<file path="config.mk">
export PLATFORM = ihp-sg13g2
export DESIGN_NAME = branch_resolve_unit
export DESIGN_NICKNAME = d
export VERILOG_FILES = /design/src/rtl/branch_resolve_unit_pkg.sv /design/src/rtl/branch_resolve_unit_cond_eval.sv /design/src/rtl/branch_resolve_unit.sv
export SDC_FILE = /design/constraint.sdc
export NUM_CORES = 1
export LEC_CHECK = 0
export ABC_AREA = 0
export BUFFER_PORTS_ARGS = -buffer_cell sg13g2_buf_2
export CAP_MARGIN = 5
export CORE_ASPECT_RATIO = 0.75
export CORE_MARGIN = 25
export CORE_UTILIZATION = 46
export DETAILED_ROUTE_END_ITERATION = 8
export PLACE_DENSITY = 0.86
export SYNTH_ARGS = -nofsm -noshare
export SYNTH_HDL_FRONTEND = slang
export SYNTH_SLANG_ARGS = --single-unit
</file>
<file path="constraint.sdc">
create_clock -name clk -period 1.8 [get_ports clk]
set_input_delay 0.54 -clock clk [delete_from_list [all_inputs] [get_ports clk]]
set_output_delay 0.54 -clock clk [all_outputs]
set_load 0.1 [all_outputs]
</file>
<file path="src/rtl/branch_resolve_unit_pkg.sv">
// Shared constants for the branch resolve unit: condition encodings and the
// predictor counter reset value.
package branch_resolve_unit_pkg;

    localparam logic [2:0] COND_NONE = 3'b000;
    localparam logic [2:0] COND_BEQ  = 3'b001;
    localparam logic [2:0] COND_BNE  = 3'b010;
    localparam logic [2:0] COND_BLTZ = 3'b011;
    localparam logic [2:0] COND_BGEZ = 3'b100;
    localparam logic [2:0] COND_BLEZ = 3'b101;
    localparam logic [2:0] COND_BGTZ = 3'b110;
    localparam logic [2:0] COND_JUMP = 3'b111;

    // Weakly not-taken
    localparam logic [1:0] CTR_INIT = 2'b01;

endpackage

</file>
<file path="src/rtl/branch_resolve_unit_cond_eval.sv">
// Combinational branch condition evaluator: derives zero/negative flags from
// the ALU result and selects the outcome for the given condition code.
module branch_cond_eval
    import branch_resolve_unit_pkg::*;
#(
    parameter int DATA_W = 32
) (
    input  logic [DATA_W-1:0] alu_result,
    input  logic [2:0]        res_cond,
    output logic              taken
);

    logic zero;
    logic neg;

    assign zero = (alu_result == '0);
    assign neg  = alu_result[DATA_W-1];

    always_comb begin
        taken = 1'b0;
        case (res_cond)
            COND_NONE: taken = 1'b0;
            COND_BEQ:  taken = zero;
            COND_BNE:  taken = !zero;
            COND_BLTZ: taken = neg;
            COND_BGEZ: taken = !neg;
            COND_BLEZ: taken = neg | zero;
            COND_BGTZ: taken = !neg & !zero;
            COND_JUMP: taken = 1'b1;
            default:   taken = 1'b0;
        endcase
    end

endmodule

</file>
<file path="src/rtl/branch_resolve_unit.sv">
// Branch resolve unit: registers the branch decision, trains a table of 2-bit
// saturating predictors and keeps saturating resolve/mispredict statistics.
module branch_resolve_unit
    import branch_resolve_unit_pkg::*;
#(
    parameter int DATA_W    = 32,
    parameter int PC_W      = 32,
    parameter int BHT_DEPTH = 16,
    parameter int CNT_W     = 16
) (
    input  logic              clk,
    input  logic              rst_n,
    input  logic [PC_W-1:0]   pred_pc,
    output logic              pred_taken,
    input  logic              res_valid,
    input  logic [PC_W-1:0]   res_pc,
    input  logic [2:0]        res_cond,
    input  logic [DATA_W-1:0] alu_result,
    input  logic              res_pred_taken,
    output logic              br_taken,
    output logic              mispredict,
    output logic              done,
    output logic [CNT_W-1:0]  resolved_cnt,
    output logic [CNT_W-1:0]  mispredict_cnt
);

    localparam int IDX_W = $clog2(BHT_DEPTH);

    logic [1:0]       bht [BHT_DEPTH];
    logic [IDX_W-1:0] lookup_idx;
    logic [IDX_W-1:0] update_idx;
    logic             taken;
    logic             counted;
    logic             trains;
    logic             miss;
    logic             unused_pc;

    branch_cond_eval #(.DATA_W(DATA_W)) u_cond_eval (
        .alu_result (alu_result),
        .res_cond   (res_cond),
        .taken      (taken)
    );

    // Word-aligned PCs: the low two bits never select an entry
    assign lookup_idx = pred_pc[IDX_W+1:2];
    assign update_idx = res_pc[IDX_W+1:2];
    assign unused_pc  = ^{pred_pc, res_pc};

    assign pred_taken = bht[lookup_idx][1];

    // Unconditional jumps are counted and can mispredict but never train
    assign counted = res_valid && (res_cond != COND_NONE);
    assign trains  = counted && (res_cond != COND_JUMP);
    assign miss    = counted && (taken != res_pred_taken);

    always_ff @(posedge clk or negedge rst_n) begin
        if (!rst_n) begin
            for (int i = 0; i < BHT_DEPTH; i++) begin
                bht[i] <= CTR_INIT;
            end
        end else if (trains) begin
            if (taken && bht[update_idx] != 2'b11) begin
                bht[update_idx] <= bht[update_idx] + 2'b01;
            end else if (!taken && bht[update_idx] != 2'b00) begin
                bht[update_idx] <= bht[update_idx] - 2'b01;
            end
        end
    end

    always_ff @(posedge clk or negedge rst_n) begin
        if (!rst_n) begin
            br_taken   <= 1'b0;
            mispredict <= 1'b0;
            done       <= 1'b0;
        end else begin
            br_taken   <= res_valid && taken;
            mispredict <= miss;
            done       <= res_valid;
        end
    end

    // Statistics hold at all-ones rather than wrapping
    always_ff @(posedge clk or negedge rst_n) begin
        if (!rst_n) begin
            resolved_cnt   <= '0;
            mispredict_cnt <= '0;
        end else begin
            if (counted && resolved_cnt != '1) begin
                resolved_cnt <= resolved_cnt + CNT_W'(1);
            end
            if (miss && mispredict_cnt != '1) begin
                mispredict_cnt <= mispredict_cnt + CNT_W'(1);
            end
        end
    end

endmodule

</file>
After elaboration in Yosys (flattened, before gate mapping)
Cells that the tools add are included.

Magnitude comparators: 3. $add $sub $neg: 4. Eq/ne operators: 12. Mux-type cells: 13. Bitwise logic cells: 4. Reduce and logical (&&, ||, !) cells: 18.

Operators by type and width (count): $bwmux 32 (2); $mux 32 (2); $add 16x1->16 const B (2); $logic_not 32->1 (1); $ne 16x16->1 const B (2); $bmux 2 s4 (2); $eq 3x3->1 const B (4); $ge 5x5->1 const B (2); $mux 2 (5); $not 4->5 (2); $logic_and 1x1->1 (9); $demux 2 s4 (1); $pmux 1 s8 (1); $eq 3x2->1 const B (2); $lt 5x1->1 const B (1); $reduce_bool 2->1 (2); $eq 3x1->1 const B (1); $logic_not 1->1 (3); $logic_not 3->1 (1); $ne 3x3->1 const B (1); $reduce_bool 3->1 (1); $add 2x1->2 const B (1); $ne 2x2->1 const B (1); $reduce_and 2->1 (1); other kinds (4) (4).

Output and inout bits: 36. Register bits: 67.

Depth between registers and ports, before layout
Gate-level depths: netlist of run 1.

Word-level depth: 8. Gate-level depth with buffers: 11. Gate-level depth less buffers: 7.

By module
From an unflattened synthesis of run 1, not the netlist that was laid out.

Cells, all modules: 302. Area, all modules: 6617.0 µm².

Modules (own cells, without submodules): branch_resolve_unit (sequential area each 3282.2 µm², area an instance 6323.1 µm², instances 1, cells each 283); branch_cond_eval (sequential area each 0.0 µm², area an instance 293.9 µm², instances 1, cells each 19).

Worst setup path before layout of run 1
OpenSTA, ideal clock, no wires.

Path type: input-to-output. From: input port pred_pc[2]. To: output port pred_taken. Data required time: 1260 ps. Slack: -136 ps. Data arrival time: 1396 ps. Stages: 3. Cells stage by stage: buf_1 > mux4_1 > mux4_1.

Cells in the longest elaborated chain, start to end: 4.

Ends and longest elaborated chain: start, declared (RTL line branch_resolve_unit.sv:13) `input logic [PC_W-1:0] pred_pc,`; $not 4->5 (not written as such) (RTL line branch_resolve_unit.sv:49) `assign pred_taken = bht[lookup_idx][1];`; $bmux 2 s4 (RTL line branch_resolve_unit.sv:49); $mux 2 (not written as such) (2 in a row) (RTL line branch_resolve_unit.sv:49); end, declared (RTL line branch_resolve_unit.sv:14) `output logic pred_taken,`.

Every way passes these cells. The select of a mux whose other input is x is not followed.

Final worst setup path of run 1
Ends and elaborated chain as after synthesis.

==> run metrics, run 1 <==
Tapcell Cnt 0; Setup crit start kind primary input; fmax 565 MHz; Detailed Route Iter0 Violations 155; Worst-path clk slew ~0.03 ns; hpwl dp 10400 um; syn nets 377; chip height 151 um; number of global-route vias before repair 2827; vias per cell 6.26; core footprint 13200 sq um; Hold Slack between 0.2 and 0.3 ns; Die Area 28000 sq um; crit path max fanout 4; reg2reg start bht[25]$_DFFE_PN0P_; leak pwr 397 nW; post-layout instance area 7900 sq um; Worst Hold Endpoint resolved_cnt[12]$_DFFE_PN0P_; area of the multi-input gates approximately 2800 sq um; first-pass detailed-route iteration total 4; max-capacitance violation count 0; YS warnings 1; cell count of the worst reg-to-reg path 9; CTS tree done; total track usage under 10%; most frequent cells in the layout buf_2 (96), dfrbpq_1 (67), mux2_1 (34), buf_1 (32), xnor2_1 (24); CTS Hold Bufs 0; commonest non-fill, non-tap cell in the layout buf_2; Num CTS Buffers 17; Initial Util 47.6%; average size of a mapped cell 23.0 sq um; Seq/Total Area, Yosys 52.2%; Hold Path Stages 1; chip width 185 um; worst-skew pair later-pin latency between 0.3 and 0.4 ns; hold crit path type reg2reg; Layout Utilization 59.8%; num ports roughly 140; Max Slew Vio Count 0; Hold Startpoint resolved_cnt[12]$_DFFE_PN0P_; Mapped Area 6290 sq um; final estimated routing congestion in global placement between 0.5 and 0.6; Final setup viols 0; post-route insts no fill about 430; status complete, but fails checks; post-route ant nets 0; skew final 0.00347 ns; Min Clock Period, post-route 1.77 ns; Net count, final 521; Clock Sinks 67; period utilization 98.4%; drt drc 0; Synth cell types 33; power per standard cell area around 700 nW/um^2; Worst Setup SP pred_pc[2]; final setup margin around 0.029 ns; kind of critical path in2out; Req. time, crit path 1.26 ns; P&R area growth vs syn 25.7%; Total Wirelength approximately 13000 um; routed len/inst 30.3 um; first-pass GRT wire length between 15000 and 20000 um; root buf cell buf_4; ANT cells 0; relative slew slack roughly nine tenths; failing checks max-fanout violations; power consumption 5.51 mW; pre-CTS WS -0.293 ns; Critical Path Sink Type output pin; Area after DPL 7410 sq um; Seq cells post-synth 67; worst slew pin tran roughly 0.24 ns; port bufs 82; GRT Residual Overflow 0; initial antenna violation count 0; r2r setup slk approximately 0.31 ns; Hold Vio Cnt, Final 0; top_reg_cell synth dfrbpq_1; Max IR drop VDD 7250 uV; largest net degree at the start of global routing 17; max-fanout violation count 1; Clock Path Buffers 2; H-tree depth 4; fraction of layout cells with a size suffix above 1 32.4%; num rows 26; Storage cell area 3280 sq um; crit path DAT 1.23 ns; Post-Route Setup TNS 0 ns; R2R Path End bht[22]$_DFFE_PN1P_; fillcell total approximately 630; Post-Place Cells 399; cell count after synthesis 274; via count 2684
## cells by family after synthesis
| family | Yosys count | share of synthesized area, % |
|---|---|---|
| AOI/OAI and AO/OA | 10 | 1.70 |
| xor gates and xnor gates | 28 | 6.46 |
| buffers and inverters | 18 | 3.38 |
| DFF | 67 | 52.2 |
| muxes | 50 | 18.6 |
| and+or+nand+nor | 101 | 17.6 |
## power by group
part | switching (mW) | internal (mW) | total, mW
Combinational | 0.865 | 0.619 | 1.48
Clock | 0.426 | 0.690 | 1.12
Sequential | 0.242 | 2.66 | 2.91
## cells in the mapped netlist (all sizes together), types with 5 or more instances
cell	instances	area share (%)
buf	13	2.8
nor2	5	0.63
and3	5	1.0
nor4	9	2.9
dfrbpq	67	52
nand3	15	2.2
nand4	19	3.3
and4	10	2.3
nand2	14	1.6
xnor2	24	5.5
mux2	37	11
and2	12	1.7
mux4	13	7.9
## per-layer routing
metal	part of all wire, %	vias to the layer above	GRT usage (%)	routed length (um)
Metal2	56	1228	16.0	7220
Metal5	0	-	0	0
Metal3	42	73	9.88	5440
Metal1	-	1383	-	-
Metal4	2.6	0	0.0782	336
## flip-flops by register name, indices dropped and copies added, names as in the netlist
signal and cells:
resolved_cnt 16, bht 32, mispredict_cnt 16, mispredict 1, br_taken 1, done 1
## worst max-delay path, stage by stage
cell and delay, ns:
buf_4 0.10, mux4_1 0.24, mux4_1 0.24, buf_16 0.11
## cell type report
cell class	instances	share of cell area, %
clock inverters	13	0.895
multi-input cells	189	35.4
inverters	4	0.275
clock buffers	17	4.96
repair buffers	139	17.0
flip-flops and latches	67	41.5
## repair_timing
| item | in CTS | in global routing |
|---|---|---|
| cloned | 0 | 0 |
| gates resized for setup | 1 | 4 |
| endpoints found under the hold margin | 0 | 0 |
| setup endpoints to repair | 1 | 10 |
| setup buffers | 0 | 0 |
## worst max path at each step
stage	to	slack [ns]	depth (start not counted)
2_1_floorplan	bht[17]$_DFFE_PN0P_	-0.10	9
3_3_place_gp	bht[22]$_DFFE_PN1P_	-0.29	11
3_5_place_dp	bht[23]$_DFFE_PN0P_	-0.29	11
4_1_cts	pred_taken	0.02	4
5_1_grt	bht[2]$_DFFE_PN1P_	-0.003	10
6_report	pred_taken	0.03	4
No activity file was read; power rests on OpenSTA's default activity.
==> run 2: changes to the inputs <==
CORE_UTILIZATION = 50   (was 46)
PLACE_DENSITY = 0.89   (was 0.86)
clock period = 2.3 ns   (was 1.8 ns; I/O delays follow)
==> run 2 against run 1 <==
Effect of this change:
- the run still ends with max-fanout violations unresolved
- global-route usage is 0.23 points higher
- clock power is 22% lower
- via count is 4.8% lower
- utilization is 1.9 points higher
- total power is 24% lower
- flip-flop and latch count stayed put
- critical path depth stayed put
- clock-buffer cell count stayed put
- critical endpoint unchanged
- largest cell class unchanged
==> run metrics, run 2 (synthesis results as in run 1) <==
status complete, but fails checks; failing checks max-fanout violations; GRT Residual Overflow 0; max reg flops 32; commonest non-fill, non-tap cell in the layout buf_2; chip height 147 um; most frequent cells in the layout buf_2 (86), dfrbpq_1 (67), mux2_1 (34), xnor2_1 (24); CTS Hold Bufs 0; Clock Path Buffers 2; post-route ant nets 0; Layout Utilization about three fifths; fillcell total approximately 600; root buf cell buf_4; final estimated routing congestion in global placement 0.600; hpwl dp approximately 10000 um; Max IR drop VDD 4950 uV; Setup crit start kind primary input; Clk pwr share 20.7%; first-pass detailed-route iteration total 4; max-fanout violation count 1; Post-Route Setup TNS 0 ns; NetSw 1.17 mW; RSZ-0062 raised after global routing no; largest net degree at the start of global routing 17; number of global-route vias before repair 2753; Tapcell Cnt 0; hold crit path type reg2reg; max-capacitance violation count 0; P_int between 3 and 4 mW; Storage cell area about 3300 sq um; post-CTS sizing 0; period utilization 93.1%; largest register by flop count bht; num rows 25; vias per cell 6.44; chip width 180 um; first-pass GRT wire length 19300 um; crit path DAT 1.45 ns; leak pwr 340 nW; crit path max fanout 4; Max Slew Vio Count 0; biggest registers after layout bht: 32 flops, mispredict_cnt: 16 flops, resolved_cnt: 16 flops; P&R area growth vs syn 19.4%; core footprint 12200 sq um; Metal3 wire len about 5700 um; skew final 0.00607 ns; area of the multi-input gates 2790 sq um; Detailed Route Iter0 Violations 191; Metal4 wire len 202 um; drt drc 0; number of setup buffers added after CTS 0; Min Clock Period, post-route 2.14 ns; Total Wirelength 12500 um; via count 2556; relative slew slack between 80% and 90%; Die Area 26400 sq um; kind of critical path in2out; Hold Vio Cnt, Final 0; Num CTS Buffers 17; num ports 139; worst slew pin tran 0.265 ns; CTS tree done; Req. time, crit path 1.61 ns; port bufs 82; Critical Path Sink Type output pin; fmax 467 MHz; Worst-path clk slew 0.03 ns; Clock Sinks 67; total track usage 6.56%; routed len/inst 31.4 um; Metal2 Wirelength ~6500 um; Sw Share 27.8%; Sequential Power Share 54.2%; ANT cells 0; Initial Util slightly above 50%; Net count, final slightly below 500; power per standard cell area 559 nW/um^2; initial antenna violation count 0; fraction of layout cells with a size suffix above 1 30.2%; worst-skew pair later-pin latency 0.33 ns; Logic pwr share ~25%; Final setup viols 0; H-tree depth 4
run 2: layout make-up:
class                      instances  share of cell area, %
sequential                        67                   43.7
multi-input combinational        189                   37.2
timing repair buffer             107                   12.6
clock buffer                      17                   5.22
clock inverter                    13                  0.942
inverter                           4                  0.290
run 2: critical path, cell delays in order:
cell and delay, ns:
buf_2 0.11, mux4_1 0.25, mux4_1 0.20, buf_2 0.20
run 2: path summary, 6_finish.rpt:
check / startpoint / endpoint / slack (ns) / depth (start not counted)
hold reg to reg: mispredict_cnt[3]$_DFFE_PN0P_ / mispredict_cnt[3]$_DFFE_PN0P_ / 0.29 / 1
setup / recovery: pred_pc[2] / pred_taken / 0.16 / 4
min in group asynchronous: rst_n / bht[0]$_DFFE_PN1P_ / 0.58 / 1
setup reg to reg: bht[24]$_DFFE_PN1P_ / bht[26]$_DFFE_PN1P_ / 0.74 / 9
hold / removal: mispredict_cnt[3]$_DFFE_PN0P_ / mispredict_cnt[3]$_DFFE_PN0P_ / 0.29 / 1
max in group asynchronous: rst_n / bht[26]$_DFFE_PN1P_ / 1.16 / 3
run 2: through the flow:
stage	setup slack, ns	hold slack, ns	cell area (sq um)	power, mW	std cells
finish	0.159	0.291	7510	4.20	397
floorplan	0.0636	0.299	6290	3.10	274
global placement	0.0802	0.278	7050	3.30	367
global route	0.124	0.305	7510	4.37	397
CTS	0.154	0.292	7510	4.22	397
detailed placement	0.0381	0.283	7050	3.34	367
run 2: power by group through the flow:
| stage | registers (mW) | logic, mW | clock network (mW) |
|---|---|---|---|
| finish | 2.27 | 1.05 | 0.870 |
| global route | 2.32 | 1.12 | 0.931 |
| CTS | 2.28 | 1.06 | 0.883 |
| detailed placement | 2.29 | 1.05 | 0 |
| global placement | 2.28 | 1.02 | 0 |
| floorplan | 2.57 | 0.531 | 0 |
run 2: routing by layer:
layer	share of wire (%)	track usage, %
Metal5	0.080	0
Metal4	1.6	0.102
Metal3	46	10.9
Metal2	52	15.7
==> run 3: changes to the inputs <==
BUFFER_PORTS_ARGS = not set   (was -buffer_cell sg13g2_buf_2)
CELL_PAD_IN_SITES_DETAIL_PLACEMENT = 0   (was not set)
CELL_PAD_IN_SITES_GLOBAL_PLACEMENT = 1   (was not set)
DONT_BUFFER_PORTS = 1   (was not set)
==> run 3 against run 2 <==
Effect of this change:
- the flow still finishes with violations (max-fanout violations)
- register-to-register slack got worse by 0.04 ns
- first-iteration DRC count fell by 25%
- sequential share of layout area grew 4.1 points
- clock-buffer cell count stayed put
- critical endpoint unchanged
==> run metrics, run 3 (synthesis results as in run 1) <==
status complete, but fails checks; failing checks max-fanout violations; fraction of layout cells with a size suffix above 1 around a tenth; Critical Path Sink Type output pin; RSZ-0062 raised after global routing no; Hold Vio Cnt, Final 0; port bufs 0; routed len/inst 34.6 um; hold crit path type reg2reg; GRT busiest layer Metal2; Tapcell Cnt 0; max reg flops 32; Post-Place Cells 299; post-layout instance area 6860 sq um; crit path DAT 1.28 ns; root buf cell buf_4; CTS tree done; first-pass GRT wire length 17700 um; number of global-route vias before repair 2478; Setup crit start kind primary input; P&R area growth vs syn 9.09%; core footprint 12200 sq um; power per standard cell area roughly 600 nW/um^2; Max Slew Vio Count 0; Die Area 26400 sq um; final setup margin around 0.33 ns; commonest non-fill, non-tap cell in the layout dfrbpq_1; fmax 507 MHz; period utilization 85.7%; first-pass detailed-route iteration total 4; Clock Path Buffers 2; kind of critical path in2out; Total Wirelength between 10000 and 15000 um; leak pwr between 300 and 400 nW; Post-Route Setup TNS 0 ns; Metal4 usage 0.0510%; final estimated routing congestion in global placement roughly 0.63; most frequent cells in the layout dfrbpq_1 (67), buf_1 (36), mux2_1 (34), xnor2_1 (24), nand4_1 (19); biggest registers after layout bht: 32 flops, mispredict_cnt: 16 flops, resolved_cnt: 16 flops; Metal2 GRT Util 13.4%; num rows 25; ANT cells 0; chip height 147 um; H-tree depth 4; Req. time, crit path approximately 1.6 ns; Min Clock Period, post-route 1.97 ns; Clock Sinks 67; crit path max fanout 4; Worst-path clk slew 0.03 ns; Area after DPL 6400 sq um; Detailed Route Iter0 Violations 143; Max IR drop VDD about 3300 uV; Final setup viols 0; vias per cell 6.92; GR Util Metal3 11.0%; drt drc 0; total track usage 6.08%; max-capacitance violation count 0; chip width 180 um; Num CTS Buffers 17; CTS Hold Bufs 0; initial antenna violation count 0; worst slew pin tran 0.535 ns; post-route ant nets 0; number of setup buffers added after CTS 0; post-route insts no fill 329; GRT Residual Overflow 0; max-fanout violation count 1; largest net degree at the start of global routing 68; largest register by flop count bht; worst-skew pair later-pin latency 0.32 ns; Initial Util 51.7%; post-CTS sizing 0; hpwl dp 8800 um; relative slew slack 78.7%; skew final 0.00417 ns; via count 2278; Net count, final 421; num ports ~140; pre-CTS WS around 0.025 ns
-- run 3: cell type report --
type                    count  area [sq um]
clock buffers              17           392
clock inverters            13          70.8
fillers                   622          5300
inverters                   4          21.8
multi-input cells         189          2790
flip-flops and latches     67          3280
repair buffers             39           299
-- run 3: layer usage --
layer   routed length (um)  up-vias
Metal3                5720       20
Metal5                   0        -
Metal1                   -     1186
Metal2                5600     1072
Metal4                  58        0
-- run 3: critical path: stages --
cell	delay, ns
mux4_1	0.20
mux4_1	0.19
buf_2	0.20
-- run 3: through the flow --
| stage | utilization [%] | power (mW) | hold WS, ns |
|---|---|---|---|
| 6_report | 56.4 | 4.11 | 0.316 |
| 3_5_place_dp | 52.6 | 3.25 | 0.312 |
| 5_1_grt | 56.4 | 4.29 | 0.331 |
| 4_1_cts | 56.4 | 4.14 | 0.321 |
| 3_3_place_gp | 52.6 | 3.22 | 0.310 |
| 2_1_floorplan | - | 3.10 | 0.299 |
-- run 3: path summary, 6_finish.rpt --
path	startpoint	endpoint	slack, ns	depth (start not counted)
max	pred_pc[2]	pred_taken	0.33	3
min	bht[16]$_DFFE_PN1P_	bht[16]$_DFFE_PN1P_	0.32	1
min in group asynchronous	rst_n	bht[24]$_DFFE_PN1P_	0.47	0
max in group asynchronous	rst_n	mispredict_cnt[8]$_DFFE_PN0P_	1.76	0
min reg2reg	bht[16]$_DFFE_PN1P_	bht[16]$_DFFE_PN1P_	0.32	1
max reg2reg	bht[18]$_DFFE_PN1P_	bht[20]$_DFFE_PN1P_	0.70	9
-- run 3: where the power goes --
group          switching, mW  internal (mW)
Combinational          0.631          0.362
Clock                  0.341          0.540
Sequential             0.153           2.08
